===== src/rtl/riscv_mem_arbiter_if.sv =====
// Bus bundle between the IF/MEM pipeline stages, the arbiter and the
// single-ported unified memory. The arbiter uses the slave view; the
// surrounding pipeline/memory environment uses the master view.
interface riscv_mem_arbiter_if #(
   parameter int WORD_SIZE = 32
);
   // fetch port
   logic                   if_req_i;
   logic [WORD_SIZE-1:0]   if_addr_i;
   logic                   if_gnt_o;
   logic                   if_rvalid_o;
   logic [WORD_SIZE-1:0]   if_rdata_o;
   logic                   if_err_o;
   // data port
   logic                   dm_req_i;
   logic                   dm_we_i;
   logic [WORD_SIZE/8-1:0] dm_be_i;
   logic [WORD_SIZE-1:0]   dm_addr_i;
   logic [WORD_SIZE-1:0]   dm_wdata_i;
   logic                   dm_gnt_o;
   logic                   dm_rvalid_o;
   logic [WORD_SIZE-1:0]   dm_rdata_o;
   logic                   dm_err_o;
   // memory port
   logic                   mem_req_o;
   logic                   mem_we_o;
   logic [WORD_SIZE/8-1:0] mem_be_o;
   logic [WORD_SIZE-1:0]   mem_addr_o;
   logic [WORD_SIZE-1:0]   mem_wdata_o;
   logic                   mem_gnt_i;
   logic                   mem_rvalid_i;
   logic [WORD_SIZE-1:0]   mem_rdata_i;
   // status
   logic                   busy_o;

   modport slave (
      input  if_req_i, if_addr_i,
      output if_gnt_o, if_rvalid_o, if_rdata_o, if_err_o,
      input  dm_req_i, dm_we_i, dm_be_i, dm_addr_i, dm_wdata_i,
      output dm_gnt_o, dm_rvalid_o, dm_rdata_o, dm_err_o,
      output mem_req_o, mem_we_o, mem_be_o, mem_addr_o, mem_wdata_o,
      input  mem_gnt_i, mem_rvalid_i, mem_rdata_i,
      output busy_o
   );

   modport master (
      output if_req_i, if_addr_i,
      input  if_gnt_o, if_rvalid_o, if_rdata_o, if_err_o,
      output dm_req_i, dm_we_i, dm_be_i, dm_addr_i, dm_wdata_i,
      input  dm_gnt_o, dm_rvalid_o, dm_rdata_o, dm_err_o,
      input  mem_req_o, mem_we_o, mem_be_o, mem_addr_o, mem_wdata_o,
      output mem_gnt_i, mem_rvalid_i, mem_rdata_i,
      input  busy_o
   );
endinterface


===== src/rtl/riscv_mem_arbiter.sv =====
// Single-outstanding arbiter for a unified memory shared by instruction
// fetch and the MEM-stage data port. Data normally wins, but a fetch that
// has waited through STARVE_LIMIT data grants is served next. A hung
// memory is released after TIMEOUT_CYCLES with an error response.
//
// state  | meaning
// S_IDLE | no transaction outstanding; arbitrate and offer request to memory
// S_WAIT | one transaction accepted by memory; waiting for its response
module riscv_mem_arbiter #(
   parameter int WORD_SIZE      = 32,
   parameter int STARVE_LIMIT   = 4,
   parameter int TIMEOUT_CYCLES = 16
) (
   input logic              clk_i,
   input logic              rst_i,
   riscv_mem_arbiter_if.slave bus
);
   localparam int STARVE_W = $clog2(STARVE_LIMIT + 1);
   localparam int TMO_W    = (TIMEOUT_CYCLES > 0) ? $clog2(TIMEOUT_CYCLES + 1) : 1;
   localparam bit TMO_EN   = (TIMEOUT_CYCLES > 0);
   localparam logic [STARVE_W-1:0] STARVE_MAX = STARVE_W'(STARVE_LIMIT);
   localparam logic [TMO_W-1:0]    TMO_LAST   =
      TMO_W'((TIMEOUT_CYCLES > 0) ? TIMEOUT_CYCLES - 1 : 0);

   typedef enum logic {S_IDLE, S_WAIT} state_t;
   typedef enum logic {OWN_DM, OWN_IF} owner_t;

   state_t                r_state;
   owner_t                r_owner;
   logic [STARVE_W-1:0]   r_starve_cnt;
   logic [TMO_W-1:0]      r_tmo_cnt;

   logic                  w_idle;
   logic                  w_wait;
   logic                  w_any_req;
   logic                  w_sel_if;
   logic                  w_hs;
   logic                  w_if_gnt;
   logic                  w_dm_gnt;
   logic                  w_tmo;
   logic                  w_resp;
   logic                  w_resp_if;
   logic                  w_resp_dm;
   logic [WORD_SIZE-1:0]  w_resp_data;

   // Outputs are forced quiet while reset is asserted, so a transaction
   // abandoned by reset can never produce a response or a grant.
   assign w_idle    = (r_state == S_IDLE) && !rst_i;
   assign w_wait    = (r_state == S_WAIT) && !rst_i;
   assign w_any_req = bus.if_req_i || bus.dm_req_i;
   assign w_sel_if  = bus.if_req_i && (!bus.dm_req_i || (r_starve_cnt == STARVE_MAX));
   assign w_hs      = w_idle && w_any_req && bus.mem_gnt_i;
   assign w_if_gnt  = w_hs && w_sel_if;
   assign w_dm_gnt  = w_hs && !w_sel_if;

   // A real response arriving on the last allowed cycle beats the timeout.
   assign w_tmo       = TMO_EN && w_wait && !bus.mem_rvalid_i && (r_tmo_cnt == TMO_LAST);
   assign w_resp      = w_wait && (bus.mem_rvalid_i || w_tmo);
   assign w_resp_if   = w_resp && (r_owner == OWN_IF);
   assign w_resp_dm   = w_resp && (r_owner == OWN_DM);
   assign w_resp_data = bus.mem_rvalid_i ? bus.mem_rdata_i : '0;

   assign bus.if_gnt_o    = w_if_gnt;
   assign bus.dm_gnt_o    = w_dm_gnt;
   assign bus.if_rvalid_o = w_resp_if;
   assign bus.if_rdata_o  = w_resp_if ? w_resp_data : '0;
   assign bus.if_err_o    = w_resp_if && w_tmo;
   assign bus.dm_rvalid_o = w_resp_dm;
   assign bus.dm_rdata_o  = w_resp_dm ? w_resp_data : '0;
   assign bus.dm_err_o    = w_resp_dm && w_tmo;
   assign bus.busy_o      = w_wait;

   // Present the selected requester to memory; fetch is a full-word read.
   always_comb begin
      bus.mem_req_o   = 1'b0;
      bus.mem_we_o    = 1'b0;
      bus.mem_be_o    = '0;
      bus.mem_addr_o  = '0;
      bus.mem_wdata_o = '0;
      if (w_idle && w_any_req) begin
         bus.mem_req_o = 1'b1;
         if (w_sel_if) begin
            bus.mem_be_o   = '1;
            bus.mem_addr_o = bus.if_addr_i;
         end else begin
            bus.mem_we_o    = bus.dm_we_i;
            bus.mem_be_o    = bus.dm_be_i;
            bus.mem_addr_o  = bus.dm_addr_i;
            bus.mem_wdata_o = bus.dm_wdata_i;
         end
      end
   end

   // Arbitration state, response timer and fetch-starvation counter.
   always_ff @(posedge clk_i) begin
      if (rst_i) begin
         r_state      <= S_IDLE;
         r_owner      <= OWN_DM;
         r_starve_cnt <= '0;
         r_tmo_cnt    <= '0;
      end else begin
         case (r_state)
            S_IDLE: begin
               if (w_hs) begin
                  r_state   <= S_WAIT;
                  r_owner   <= w_sel_if ? OWN_IF : OWN_DM;
                  r_tmo_cnt <= '0;
               end
            end
            S_WAIT: begin
               if (w_resp) begin
                  r_state <= S_IDLE;
               end else if (TMO_EN) begin
                  r_tmo_cnt <= r_tmo_cnt + 1'b1;
               end
            end
            default: r_state <= S_IDLE;
         endcase

         if (!bus.if_req_i || w_if_gnt) begin
            r_starve_cnt <= '0;
         end else if (w_dm_gnt && (r_starve_cnt != STARVE_MAX)) begin
            r_starve_cnt <= r_starve_cnt + 1'b1;
         end
      end
   end
endmodule


===== src/flat_wrapper.sv =====
// flat-port wrapper written by rule: the top's interface ports become plain ports
module riscv_mem_arbiter_flat 
#(
   parameter int WORD_SIZE      = 32,
   parameter int STARVE_LIMIT   = 4,
   parameter int TIMEOUT_CYCLES = 16
)
  (clk_i, rst_i, bus_if_req_i, bus_if_addr_i, bus_if_gnt_o, bus_if_rvalid_o, bus_if_rdata_o, bus_if_err_o, bus_dm_req_i, bus_dm_we_i, bus_dm_be_i, bus_dm_addr_i, bus_dm_wdata_i, bus_dm_gnt_o, bus_dm_rvalid_o, bus_dm_rdata_o, bus_dm_err_o, bus_mem_req_o, bus_mem_we_o, bus_mem_be_o, bus_mem_addr_o, bus_mem_wdata_o, bus_mem_gnt_i, bus_mem_rvalid_i, bus_mem_rdata_i, bus_busy_o);
  riscv_mem_arbiter_if #(.WORD_SIZE(WORD_SIZE)) bus_i ();
  input logic clk_i;
  input logic rst_i;
  input wire logic [$bits(bus_i.if_req_i)-1:0] bus_if_req_i;
  input wire logic [$bits(bus_i.if_addr_i)-1:0] bus_if_addr_i;
  output wire logic [$bits(bus_i.if_gnt_o)-1:0] bus_if_gnt_o;
  output wire logic [$bits(bus_i.if_rvalid_o)-1:0] bus_if_rvalid_o;
  output wire logic [$bits(bus_i.if_rdata_o)-1:0] bus_if_rdata_o;
  output wire logic [$bits(bus_i.if_err_o)-1:0] bus_if_err_o;
  input wire logic [$bits(bus_i.dm_req_i)-1:0] bus_dm_req_i;
  input wire logic [$bits(bus_i.dm_we_i)-1:0] bus_dm_we_i;
  input wire logic [$bits(bus_i.dm_be_i)-1:0] bus_dm_be_i;
  input wire logic [$bits(bus_i.dm_addr_i)-1:0] bus_dm_addr_i;
  input wire logic [$bits(bus_i.dm_wdata_i)-1:0] bus_dm_wdata_i;
  output wire logic [$bits(bus_i.dm_gnt_o)-1:0] bus_dm_gnt_o;
  output wire logic [$bits(bus_i.dm_rvalid_o)-1:0] bus_dm_rvalid_o;
  output wire logic [$bits(bus_i.dm_rdata_o)-1:0] bus_dm_rdata_o;
  output wire logic [$bits(bus_i.dm_err_o)-1:0] bus_dm_err_o;
  output wire logic [$bits(bus_i.mem_req_o)-1:0] bus_mem_req_o;
  output wire logic [$bits(bus_i.mem_we_o)-1:0] bus_mem_we_o;
  output wire logic [$bits(bus_i.mem_be_o)-1:0] bus_mem_be_o;
  output wire logic [$bits(bus_i.mem_addr_o)-1:0] bus_mem_addr_o;
  output wire logic [$bits(bus_i.mem_wdata_o)-1:0] bus_mem_wdata_o;
  input wire logic [$bits(bus_i.mem_gnt_i)-1:0] bus_mem_gnt_i;
  input wire logic [$bits(bus_i.mem_rvalid_i)-1:0] bus_mem_rvalid_i;
  input wire logic [$bits(bus_i.mem_rdata_i)-1:0] bus_mem_rdata_i;
  output wire logic [$bits(bus_i.busy_o)-1:0] bus_busy_o;
  assign bus_i.if_req_i = bus_if_req_i;
  assign bus_i.if_addr_i = bus_if_addr_i;
  assign bus_if_gnt_o = bus_i.if_gnt_o;
  assign bus_if_rvalid_o = bus_i.if_rvalid_o;
  assign bus_if_rdata_o = bus_i.if_rdata_o;
  assign bus_if_err_o = bus_i.if_err_o;
  assign bus_i.dm_req_i = bus_dm_req_i;
  assign bus_i.dm_we_i = bus_dm_we_i;
  assign bus_i.dm_be_i = bus_dm_be_i;
  assign bus_i.dm_addr_i = bus_dm_addr_i;
  assign bus_i.dm_wdata_i = bus_dm_wdata_i;
  assign bus_dm_gnt_o = bus_i.dm_gnt_o;
  assign bus_dm_rvalid_o = bus_i.dm_rvalid_o;
  assign bus_dm_rdata_o = bus_i.dm_rdata_o;
  assign bus_dm_err_o = bus_i.dm_err_o;
  assign bus_mem_req_o = bus_i.mem_req_o;
  assign bus_mem_we_o = bus_i.mem_we_o;
  assign bus_mem_be_o = bus_i.mem_be_o;
  assign bus_mem_addr_o = bus_i.mem_addr_o;
  assign bus_mem_wdata_o = bus_i.mem_wdata_o;
  assign bus_i.mem_gnt_i = bus_mem_gnt_i;
  assign bus_i.mem_rvalid_i = bus_mem_rvalid_i;
  assign bus_i.mem_rdata_i = bus_mem_rdata_i;
  assign bus_busy_o = bus_i.busy_o;
  riscv_mem_arbiter #(.WORD_SIZE(WORD_SIZE), .STARVE_LIMIT(STARVE_LIMIT), .TIMEOUT_CYCLES(TIMEOUT_CYCLES)) u_core (.clk_i(clk_i), .rst_i(rst_i), .bus(bus_i));
endmodule

===== config.mk =====
export PLATFORM = ihp-sg13g2
export DESIGN_NAME = riscv_mem_arbiter_flat
export DESIGN_NICKNAME = d
export VERILOG_FILES = /design/src/rtl/riscv_mem_arbiter_if.sv /design/src/rtl/riscv_mem_arbiter.sv /design/src/flat_wrapper.sv
export SDC_FILE = /design/constraint.sdc
export NUM_CORES = 1
export LEC_CHECK = 0
export BUFFER_PORTS_ARGS = -buffer_cell sg13g2_buf_2
export CAP_MARGIN = 0
export CELL_PAD_IN_SITES_DETAIL_PLACEMENT = 1
export CELL_PAD_IN_SITES_GLOBAL_PLACEMENT = 1
export CORE_MARGIN = 35
export CORE_UTILIZATION = 23
export DETAILED_ROUTE_END_ITERATION = 10
export PLACE_DENSITY_LB_ADDON = 0.1
export SLEW_MARGIN = 15
export SYNTH_ARGS = -nofsm -noshare
export SYNTH_HDL_FRONTEND = slang
export SYNTH_SLANG_ARGS = --single-unit

===== constraint.sdc =====
create_clock -name clk_i -period 1.3 [get_ports clk_i]
set_clock_uncertainty 0.2 [all_clocks]
set_input_delay 0.065 -clock clk_i [delete_from_list [all_inputs] [get_ports clk_i]]
set_output_delay 0.065 -clock clk_i [all_outputs]
set_load 0.01 [all_outputs]

==> results of run 1 <==
[synth_stat cells (all sizes together)]
cell	instances	area share, %
nand2	40	8.0
a22oi	1	0.29
nor2	11	2.3
a21oi	10	2.6
xnor2	2	0.79
tiehi	1	0.20
nand3	5	1.2
and3	2	0.69
nand4	37	11
nor2b	6	1.5
o21ai	36	8.9
buf	29	19
nor3	4	1.2
nand2b	3	0.89
mux2	2	0.99
inv	6	1.3
dfrbpq	10	13
nor4	1	0.30
and2	102	25
or2	2	0.49
or4	1	0.39
[per-stage QoR]
stage	std cells	total power [mW]	util [%]	area (sq um)	worst slack, ns
4_1_cts	663	1.247	46.92	7165	-0.1983
3_3_place_gp	629	0.9798	40.32	6156	-0.009251
3_5_place_dp	631	0.9922	40.41	6171	-0.2666
5_1_grt	668	1.377	49.87	7615	-0.2717
6_report	668	1.307	49.87	7615	-0.1962
2_1_floorplan	320	0.7283	-	3743	0.1511
[registers in the layout, summed over array words and instances (netlist names)]
name                 cells
u_core.r_owner           1
u_core.r_starve_cnt      3
u_core.r_state           1
u_core.r_tmo_cnt         5
[layout make-up]
| class | count | area (sq um) | area share, % |
|---|---|---|---|
| repair buffers | 374 | 4425 | 58.11 |
| multi-input cells | 265 | 2522 | 33.12 |
| flip-flops and latches | 10 | 499.0 | 6.552 |
| inverters | 6 | 52.62 | 0.6910 |
| clock buffers | 3 | 43.55 | 0.5718 |
| tie cells | 10 | 72.58 | 0.9531 |
[where the power goes]
part / internal (mW) / total [mW] / switching, mW
sequential: 0.424 / 0.428 / 0.00443
combinational: 0.409 / 0.723 / 0.314
clock: 0.0847 / 0.155 / 0.0704
total: 0.917 / 1.31 / 0.389
[layer usage]
layer   share of wire [%]  vias to the layer above  track usage [%]
Metal1                  -                     1763                -
Metal2                 52                     1601            19.08
Metal3                 46                       39            13.32
Metal4                1.3                        0                0
Metal5                  0                        -                0
[final timing paths]
| kind | to | slack, ns | cells past startpoint |
|---|---|---|---|
| min reg2reg | u_core.r_tmo_cnt[2] | 0.14 | 2 |
| max reg2reg | u_core.r_owner | -0.02 | 8 |
| min | u_core.r_tmo_cnt[0] | 0.0005 | 4 |
| max | bus_mem_addr_o[24] | -0.20 | 8 |
[timing repair]
action | 4_1_cts | 5_1_grt
gates cloned | 0 | 0
pin swaps | 89 | 54
setup buffers | 28 | 16
gates resized for setup | 85 | 59
hold buffers | 2 | 0
endpoints found under the setup margin | 115 | 144
endpoints found under the hold margin | 4 | 0
[logic make-up (layout without fill, tap and decap cells)]
group | count (synthesis) | in the layout | synth area share, %
and+or+nand+nor | 214 | 214 | 53.03
AOI/OAI and AO/OA | 47 | 47 | 11.79
buffers and inverters | 35 | 383 | 19.88
DFF | 10 | 10 | 13.32
xor gates and xnor gates | 2 | 2 | 0.7894
muxes | 2 | 2 | 0.9867
other | 1 | 10 | 0.1973
[layout by cell type (no fill, tap or decap)]
master	synthesis	final
a21oi_1	9	5
inv_4	0	1
nor2_1	10	7
nand4_1	37	37
inv_1	3	3
or4_1	1	1
nand2_2	1	3
or2_2	0	1
nor4_2	0	1
nor2b_1	6	4
and3_1	2	2
buf_4	2	8
a22oi_1	1	1
nand3_1	5	5
and2_1	102	95
mux2_1	2	2
buf_2	3	274
buf_8	16	50
inv_2	2	1
a21oi_2	1	5
nand2b_1	2	2
dlygate4sd3_1	0	2
xnor2_1	2	2
nor3_1	3	3
inv_8	1	1
nand2_1	39	37
nand2b_2	1	1
nor2_2	1	4
or2_1	2	1
tiehi	1	10
buf_1	3	34
nor2b_2	0	2
buf_16	5	9
and2_2	0	7
dfrbpq_2	0	5
nor3_2	1	1
dfrbpq_1	10	5
o21ai_1	36	36
[tightest hold or removal path, stage by stage]
cell	delay (ns)
buf_2	0.10
nor2b_2	0.05
nand2b_1	0.04
a21oi_1	0.06
==> impl_results.md, run 1 <==
- Metal4 routed WL: roughly 320 um
- CTS tree: done
- Root Driver: buf_4
- Max H-tree Level: 1
- Crit end category: output pin
- Max transition margin: 90.93%
- Buffers & Inverters on Critical Path: 4
- Initial DRC Count: between 150 and 200
- Avg Inst Size Synth: roughly 12 sq um
- HPWL after detailed placement: 21610 um
- Max-fanout violation count: 0
- Drt drc: 0
- Crit path max-delay family: buffers and inverters
- Power per cell area: about 170 nW/um^2
- Horiz. Die Dim: between 150 and 200 um
- Vias in the first global route: around 3600
- Failing checks: negative setup slack
- Sequential-to-total area share from yosys stat: between 10% and 20%
- Post-synthesis cell count: slightly above 300
- Max Cap Viol: 0
- I/O Buffers: 279
- Cts bufs inserted: 3
- Io pins: 280
- Final min period: roughly 1.5 ns
- Sum Neg Setup Slack: -19.38 ns
- ANT cells: 0
- Final Slew Violations: 0
- Final worst-path cycle share: 115.1%
- Nets: between 800 and 900
- CP startpoint: u_core.r_starve_cnt[1]
- Clk buf depth: 2
- Hold_ws: 0.0005280 ns
- RePlAce Congestion: approximately 0.64
- N_taps: 0
- Worst-path clk slew: 0.05 ns
- Share of layout cells above drive strength 1: 55.99%
- Worst endpoint required time: between 1 and 1.5 ns
- WS Path Type: reg -> out
- Setup crit start kind: register
- Tot GR Track Use: under 10%
- Ys Warns: 1
- Worst Tran Pin Value: approximately 0.23 ns
- Final setup viols: between 100 and 150
- Sink Count: 10
- Core Box Area: ~15000 sq um
- Wirelength per Cell: 37.69 um
- Via count: 3403
- CP arrival: 1.23 ns
- Leakage: just under 500 nW
- Maximum vdd drop: 3.569 mV
- HP Start: bus_mem_rvalid_i
- DRT Pass-1 Iters: 4
- Global-route wire length before repair: 32890 um
- Cell Area, Synth: approximately 3700 sq um
- Largest net degree at the start of global routing: 9
- Synth cell types: 32
- Fmax: ~0.67 GHz
- Critical path's slowest cell: dfrbpq_1
- FF+latch count, synth: 10
- Die Area: 38590 sq um
- RSZ-0062 raised after global routing: true
- Initial core utilization: between 20 and 25%
- Critical R2R Launch: u_core.r_starve_cnt[1]
- Detail Route Metal3 WL: approximately 12000 um
- Max Fanout on Critical Path: 8
- Layout area overhead: 107.1%
- Wirelength, routed: around 25000 um
- Setup ws final: -0.1962 ns
- Min-delay worst type: in -> reg
- Crit path cell chain: nand2b_2, o21ai_1, buf_1, buf_8, buf_8, nand4_1, o21ai_1, buf_2
- Initial antenna violation count: 0
- Skew-Pair Late Insertion Delay: 0.17 ns
- Outcome: finished with violations
- Drt via density: 5.094
- Die Span Y: between 150 and 200 um
- Fillers: about 1200
- CP max stage delay: between 0.15 and 0.2 ns
- Row Count: 32
- Detail Route Antenna Nets: 0
- Total grt overflow: 0
- Fin. Hold Viols: 0
- WL Metal2: ~13000 um
Note: power is estimated with default switching activity, not from simulation.
==> run 2: changes to the inputs <==
--- a/config.mk
+++ b/config.mk
@@ -13,6 +13,7 @@
 export CORE_UTILIZATION = 23
 export DETAILED_ROUTE_END_ITERATION = 10
 export PLACE_DENSITY_LB_ADDON = 0.1
+export SKIP_LAST_GASP = 1
 export SLEW_MARGIN = 15
 export SYNTH_ARGS = -nofsm -noshare
 export SYNTH_HDL_FRONTEND = slang
==> impl_results.md, run 2 (synthesized netlist as in run 1, its figures left out) <==
- Crit path cell chain: nand2b_2, o21ai_1, buf_1, buf_8, buf_8, nand4_1, o21ai_1, buf_2 (unchanged)
- Share of layout cells above drive strength 1: 53.61% (was 55.99%)
- Sum Neg Setup Slack: -16.61 ns (was -19.38 ns)
- WS Path Type: reg -> out (unchanged)
- Final instance area: 7457 sq um (was 7615 sq um)
- Max-fanout violation count: 0 (unchanged)
- Setup crit start kind: register (unchanged)
- Area post-placement: 6171 sq um (unchanged)
- Detail Route Antenna Nets: 0 (unchanged)
- Crit path max-delay family: buffers and inverters (unchanged)
- Sink Count: 10 (unchanged)
- Row Count: 32 (unchanged)
- HPWL after detailed placement: 21610 um (unchanged)
- Max transition margin: 90.10% (was 90.93%)
- Initial core utilization: 24.09% (unchanged)
- Max reg flops: 5 (unchanged)
- Fillers: 1192 (was 1191)
- DRT Pass-1 Iters: 4 (unchanged)
- Initial antenna violation count: 0 (unchanged)
- Worst Tran Pin Value: 0.2483 ns (was 0.2275 ns)
- Critical path's slowest cell: dfrbpq_1 (unchanged)
- Horiz. Die Dim: 196.5 um (unchanged)
- CP startpoint: u_core.r_starve_cnt[1] (unchanged)
- Final setup viols: 129 (was 136)
- Max Cap Viol: 0 (unchanged)
- Cts bufs inserted: 3 (unchanged)
- Failing checks: negative setup slack (unchanged)
- Clk buf depth: 2 (unchanged)
- Wirelength, routed: 25030 um (was 25180 um)
- Fin. Hold Viols: 0 (unchanged)
- Power per cell area: 172.1 nW/um^2 (was 171.6 nW/um^2)
- Fmax: 0.6541 GHz (was 0.6684 GHz)
- Register with the most flip-flops: u_core.r_tmo_cnt (unchanged)
- Setup ws final: -0.2288 ns (was -0.1962 ns)
- Min-delay worst type: in -> reg (unchanged)
- Skew-Pair Late Insertion Delay: 0.17 ns (about the same)
- Critical R2R Launch: u_core.r_starve_cnt[1] (unchanged)
- ANT cells: 0 (unchanged)
- Multi-input gate area: 2500 sq um (was 2522 sq um)
- Core Box Area: 15270 sq um (unchanged)
- Root Driver: buf_4 (unchanged)
- Via count: 3386 (was 3403)
- Outcome: finished with violations (unchanged)
- Util after Layout: 48.84% (was 49.87%)
- Crit end category: output pin (unchanged)
- Initial DRC Count: 217 (was 178)
- HP Start: bus_mem_rvalid_i (unchanged)
- Maximum vdd drop: 2.997 mV (was 3.569 mV)
- Worst-path clk slew: 0.04 ns (was 0.05 ns)
- Final Slew Violations: 0 (unchanged)
- RePlAce Congestion: 0.6418 (unchanged)
- Buffers & Inverters on Critical Path: 4 (unchanged)
- Register Area: 499.0 sq um (unchanged)
- Drt drc: 0 (unchanged)
- N_taps: 0 (unchanged)
- Nets: 805 (was 809)
- Final worst-path cycle share: 117.6% (was 115.1%)
- Die Span Y: 196.5 um (unchanged)
- CTS tree: done (unchanged)
- Max H-tree Level: 1 (unchanged)
- Vias in the first global route: 3582 (was 3576)
- Drt via density: 5.099 (was 5.094)
- Io pins: 280 (unchanged)
- Layout area overhead: 102.8% (was 107.1%)
- Commonest cells after routing, fill and taps aside: buf_2 (273), and2_1 (98), buf_8 (41) (was buf_2 (274), and2_1 (95), buf_8 (50))
- CP max stage delay: 0.18 ns (about the same)
- Total grt overflow: 0 (unchanged)
- Die Area: 38590 sq um (unchanged)
- Largest registers: u_core.r_tmo_cnt (5), u_core.r_starve_cnt (3) (unchanged)
- Tot GR Track Use: 7.921% (was 7.963%)
- Worst endpoint required time: 1.03 ns (about the same)
- Largest net degree at the start of global routing: 9 (unchanged)
- Global-route wire length before repair: 32750 um (was 32890 um)
- CP arrival: 1.26 ns (was 1.23 ns)
- Final min period: 1.529 ns (was 1.496 ns)
- Wirelength per Cell: 37.70 um (was 37.69 um)
- I/O Buffers: 279 (unchanged)
- Leakage: 493.8 nW (was 485.2 nW)
- Commonest non-fill, non-tap cell in the layout: buf_2 (unchanged)
- Max Fanout on Critical Path: 8 (unchanged)
- RSZ-0062 raised after global routing: true (unchanged)
[run 2: what timing repair did]
| action | CTS | global route |
|---|---|---|
| setup buffers | 28 | 12 |
| endpoints found under the setup margin | 115 | 144 |
| hold buffers | 4 | 0 |
| gates resized for setup | 73 | 44 |
| pin swaps | 83 | 45 |
| endpoints found under the hold margin | 5 | 0 |
[run 2: routing by layer]
| metal | wire (um) | track usage [%] | vias up | part of all wire (%) |
|---|---|---|---|---|
| Metal1 | - | - | 1748 | - |
| Metal2 | 13190 | 18.84 | 1601 | 53 |
| Metal3 | 11640 | 13.36 | 37 | 46 |
| Metal4 | 205 | 0 | 0 | 0.82 |
| Metal5 | 0 | 0 | - | 0 |
[run 2: final cells by class]
type	instances	share of cell area, %
sequential	10	6.691
timing repair buffer	370	57.52
multi-input combinational	265	33.53
clock buffer	3	0.5839
tie	10	0.9732
inverter	6	0.7056
[run 2: worst paths after layout]
check | slack (ns) | cells after the start | endpoint
min | 0.02 | 3 | u_core.r_tmo_cnt[3]
min reg2reg | 0.14 | 2 | u_core.r_tmo_cnt[1]
max | -0.23 | 8 | bus_mem_addr_o[24]
max reg2reg | -0.03 | 8 | u_core.r_owner
[run 2: where the power goes]
| part | switching [mW] | internal (mW) |
|---|---|---|
| clock | 0.0688 | 0.0847 |
| combinational | 0.311 | 0.390 |
| sequential | 0.00449 | 0.424 |
| total | 0.384 | 0.899 |
[run 2: worst reg2reg max path, stage by stage (launching register included)]
cell and delay, ns:
dfrbpq_1 0.18, nand2b_2 0.10, o21ai_1 0.18, buf_1 0.12, and2_2 0.13, buf_8 0.09
buf_8 0.07, buf_1 0.06, mux2_1 0.08
[run 2: stage by stage]
stage          worst slack, ns  power (mW)  cells  hold WS (ns)
5_1_grt                -0.3441       1.354    664       0.03287
6_report               -0.2288       1.283    664       0.01553
3_3_place_gp         -0.009251      0.9798    629       0.04698
3_5_place_dp           -0.2666      0.9922    631       0.04395
4_1_cts                -0.1983       1.235    665      0.005923
2_1_floorplan           0.1511      0.7283    320      -0.08228
==> run 3: changes to the inputs <==
--- a/config.mk
+++ b/config.mk
@@ -5,6 +5,7 @@
 export SDC_FILE = /design/constraint.sdc
 export NUM_CORES = 1
 export LEC_CHECK = 0
+export ABC_CLOCK_PERIOD_IN_PS = 1300
 export BUFFER_PORTS_ARGS = -buffer_cell sg13g2_buf_2
 export CAP_MARGIN = 0
 export CELL_PAD_IN_SITES_DETAIL_PLACEMENT = 1
@@ -13,6 +14,7 @@
 export CORE_UTILIZATION = 23
 export DETAILED_ROUTE_END_ITERATION = 10
 export PLACE_DENSITY_LB_ADDON = 0.1
+export SKIP_CTS_REPAIR_TIMING = 1
 export SKIP_LAST_GASP = 1
 export SLEW_MARGIN = 15
 export SYNTH_ARGS = -nofsm -noshare
==> impl_results.md, run 3 (synthesized netlist as in run 1, its figures left out) <==
- Global-route wire length before repair: 30900 um (was 32750 um)
- Root Driver: buf_4 (unchanged)
- Leakage: 504.3 nW (was 493.8 nW)
- Die Area: 38590 sq um (unchanged)
- Worst Tran Pin Value: 0.2616 ns (was 0.2483 ns)
- Final Slew Violations: 0 (unchanged)
- Crit end category: output pin (unchanged)
- Initial antenna violation count: 0 (unchanged)
- Reg2reg end: u_core.r_tmo_cnt[1] (was u_core.r_owner)
- Final worst-path cycle share: 113.5% (was 117.6%)
- Detail Route Metal3 WL: 11600 um (was 11640 um)
- Max H-tree Level: 1 (unchanged)
- Max reg flops: 5 (unchanged)
- Largest registers: u_core.r_tmo_cnt (5), u_core.r_starve_cnt (3) (unchanged)
- Maximum vdd drop: 2.954 mV (was 2.997 mV)
- Max-fanout violation count: 0 (unchanged)
- Horiz. Die Dim: 196.5 um (unchanged)
- Initial DRC Count: 201 (was 217)
- CP startpoint: u_core.r_starve_cnt[1] (unchanged)
- HPWL after detailed placement: 21610 um (unchanged)
- Area post-placement: 6171 sq um (unchanged)
- Worst Hold Depth: 4 (was 3)
- Max Cap Viol: 0 (unchanged)
- Share of layout cells above drive strength 1: 52.53% (was 53.61%)
- HP Start: bus_mem_rvalid_i (unchanged)
- DRT Pass-1 Iters: 4 (unchanged)
- Commonest non-fill, non-tap cell in the layout: buf_2 (unchanged)
- DP Worst Slack: -0.2666 ns (unchanged)
- WS Path Type: reg -> out (unchanged)
- Final setup viols: 128 (was 129)
- Total grt overflow: 0 (unchanged)
- Setup crit start kind: register (unchanged)
- Setup ws final: -0.1757 ns (was -0.2288 ns)
- Drt drc: 0 (unchanged)
- Critical path's slowest cell: dfrbpq_1 (unchanged)
- Sum Neg Setup Slack: -13.77 ns (was -16.61 ns)
- Commonest cells after routing, fill and taps aside: buf_2 (271), and2_1 (100), nand2_1 (38), buf_8 (38), nand4_1 (37) (was buf_2 (273), and2_1 (98), buf_8 (41))
- Critical R2R Launch: u_core.r_tmo_cnt[2] (was u_core.r_starve_cnt[1])
- Via count: 3368 (was 3386)
- Largest net degree at the start of global routing: 9 (unchanged)
- Tot GR Track Use: 7.484% (was 7.921%)
- N_taps: 0 (unchanged)
- Final Power: 1.270 mW (was 1.283 mW)
- Core Box Area: 15270 sq um (unchanged)
- CP max stage delay: 0.18 ns (about the same)
- Vias in the first global route: 3410 (was 3582)
- Io pins: 280 (unchanged)
- Worst Hold End: u_core.r_tmo_cnt[1] (was u_core.r_tmo_cnt[3])
- RSZ-0062 raised after global routing: true (unchanged)
- Worst endpoint required time: 1.03 ns (about the same)
- Failing checks: negative hold slack, negative setup slack (was negative setup slack)
- Non-Filler Instances: 653 (was 664)
- Max transition margin: 89.57% (was 90.10%)
- CP arrival: 1.21 ns (was 1.26 ns)
- Crit path cell chain: nand2b_2, o21ai_1, buf_4, a21oi_2, buf_8, buf_8, and2_1, buf_2 (was nand2b_2, o21ai_1, buf_1, buf_8, buf_8, nand4_1, o21ai_1, buf_2)
- Power per cell area: 176.3 nW/um^2 (was 172.1 nW/um^2)
- R2R cell count: 5 (was 8)
- Placed Cells: 631 (unchanged)
- Sink Count: 10 (unchanged)
- Metal4 routed WL: 355 um (was 205 um)
- Initial core utilization: 24.09% (unchanged)
- WL Metal2: 13050 um (was 13190 um)
- Layout area overhead: 95.86% (was 102.8%)
- ANT cells: 0 (unchanged)
- Buffers & Inverters on Critical Path: 4 (unchanged)
- Max Fanout on Critical Path: 8 (unchanged)
- Worst-path clk slew: 0.04 ns (about the same)
- Util after Layout: 47.17% (was 48.84%)
- Min-delay worst type: in -> reg (unchanged)
- Clk buf depth: 2 (unchanged)
- Top sig layer: Metal4 (unchanged)
- Register with the most flip-flops: u_core.r_tmo_cnt (unchanged)
- Final min period: 1.476 ns (was 1.529 ns)
- Drt via density: 5.158 (was 5.099)
- Nets: 794 (was 805)
- Final instance area: 7203 sq um (was 7457 sq um)
- Wirelength per Cell: 38.29 um (was 37.70 um)
- Die Span Y: 196.5 um (unchanged)
- Reg2Reg Setup Slack: 0.04 ns (was -0.03 ns)
- Row Count: 32 (unchanged)
- Fillers: 1204 (was 1192)
- CTS tree: done (unchanged)
- Wirelength, routed: 25000 um (was 25030 um)
- Fmax: 0.6776 GHz (was 0.6541 GHz)
- Cts bufs inserted: 3 (unchanged)
- Outcome: finished with violations (unchanged)
- Hold_ws: -0.01020 ns (was 0.01553 ns)
- Skew-Pair Late Insertion Delay: 0.17 ns (about the same)
- Fin. Hold Viols: 2 (was 0)
- I/O Buffers: 279 (unchanged)
- Top cell by count, worst path: buf_8
- Crit path max-delay family: buffers and inverters (unchanged)
- Detail Route Antenna Nets: 0 (unchanged)
- RePlAce Congestion: 0.6418 (unchanged)
-- run 3: layout make-up --
| class | count | area [sq um] | area share, % |
|---|---|---|---|
| timing repair buffer | 359 | 4070 | 56.50 |
| multi-input combinational | 265 | 2466 | 34.23 |
| sequential | 10 | 499.0 | 6.927 |
| tie | 10 | 72.58 | 1.008 |
| inverter | 6 | 52.62 | 0.7305 |
| clock buffer | 3 | 43.55 | 0.6045 |
-- run 3: where the power goes --
part	switching, mW	internal [mW]
registers	0.00412	0.424
logic	0.306	0.378
clock network	0.0721	0.0848
-- run 3: layer usage --
metal,track usage [%],vias up
Metal5,0,-
Metal4,0,0
Metal3,13.09,38
Metal2,17.23,1599
Metal1,-,1731
-- run 3: worst max path at each step --
| stage | slack [ns] | to | cells past startpoint |
|---|---|---|---|
| floorplan | 0.15 | bus_mem_addr_o[10] | 6 |
| global placement | -0.009 | bus_mem_addr_o[10] | 6 |
| detailed placement | -0.27 | bus_mem_addr_o[27] | 9 |
| CTS | -0.46 | bus_mem_addr_o[27] | 9 |
| global route | -0.29 | bus_mem_addr_o[10] | 7 |
| finish | -0.18 | bus_mem_wdata_o[2] | 8 |
-- run 3: worst min-delay path: stages --
cell	delay, ns
buf_2	0.09
nor3_1	0.05
a21oi_1	0.05
o21ai_1	0.06
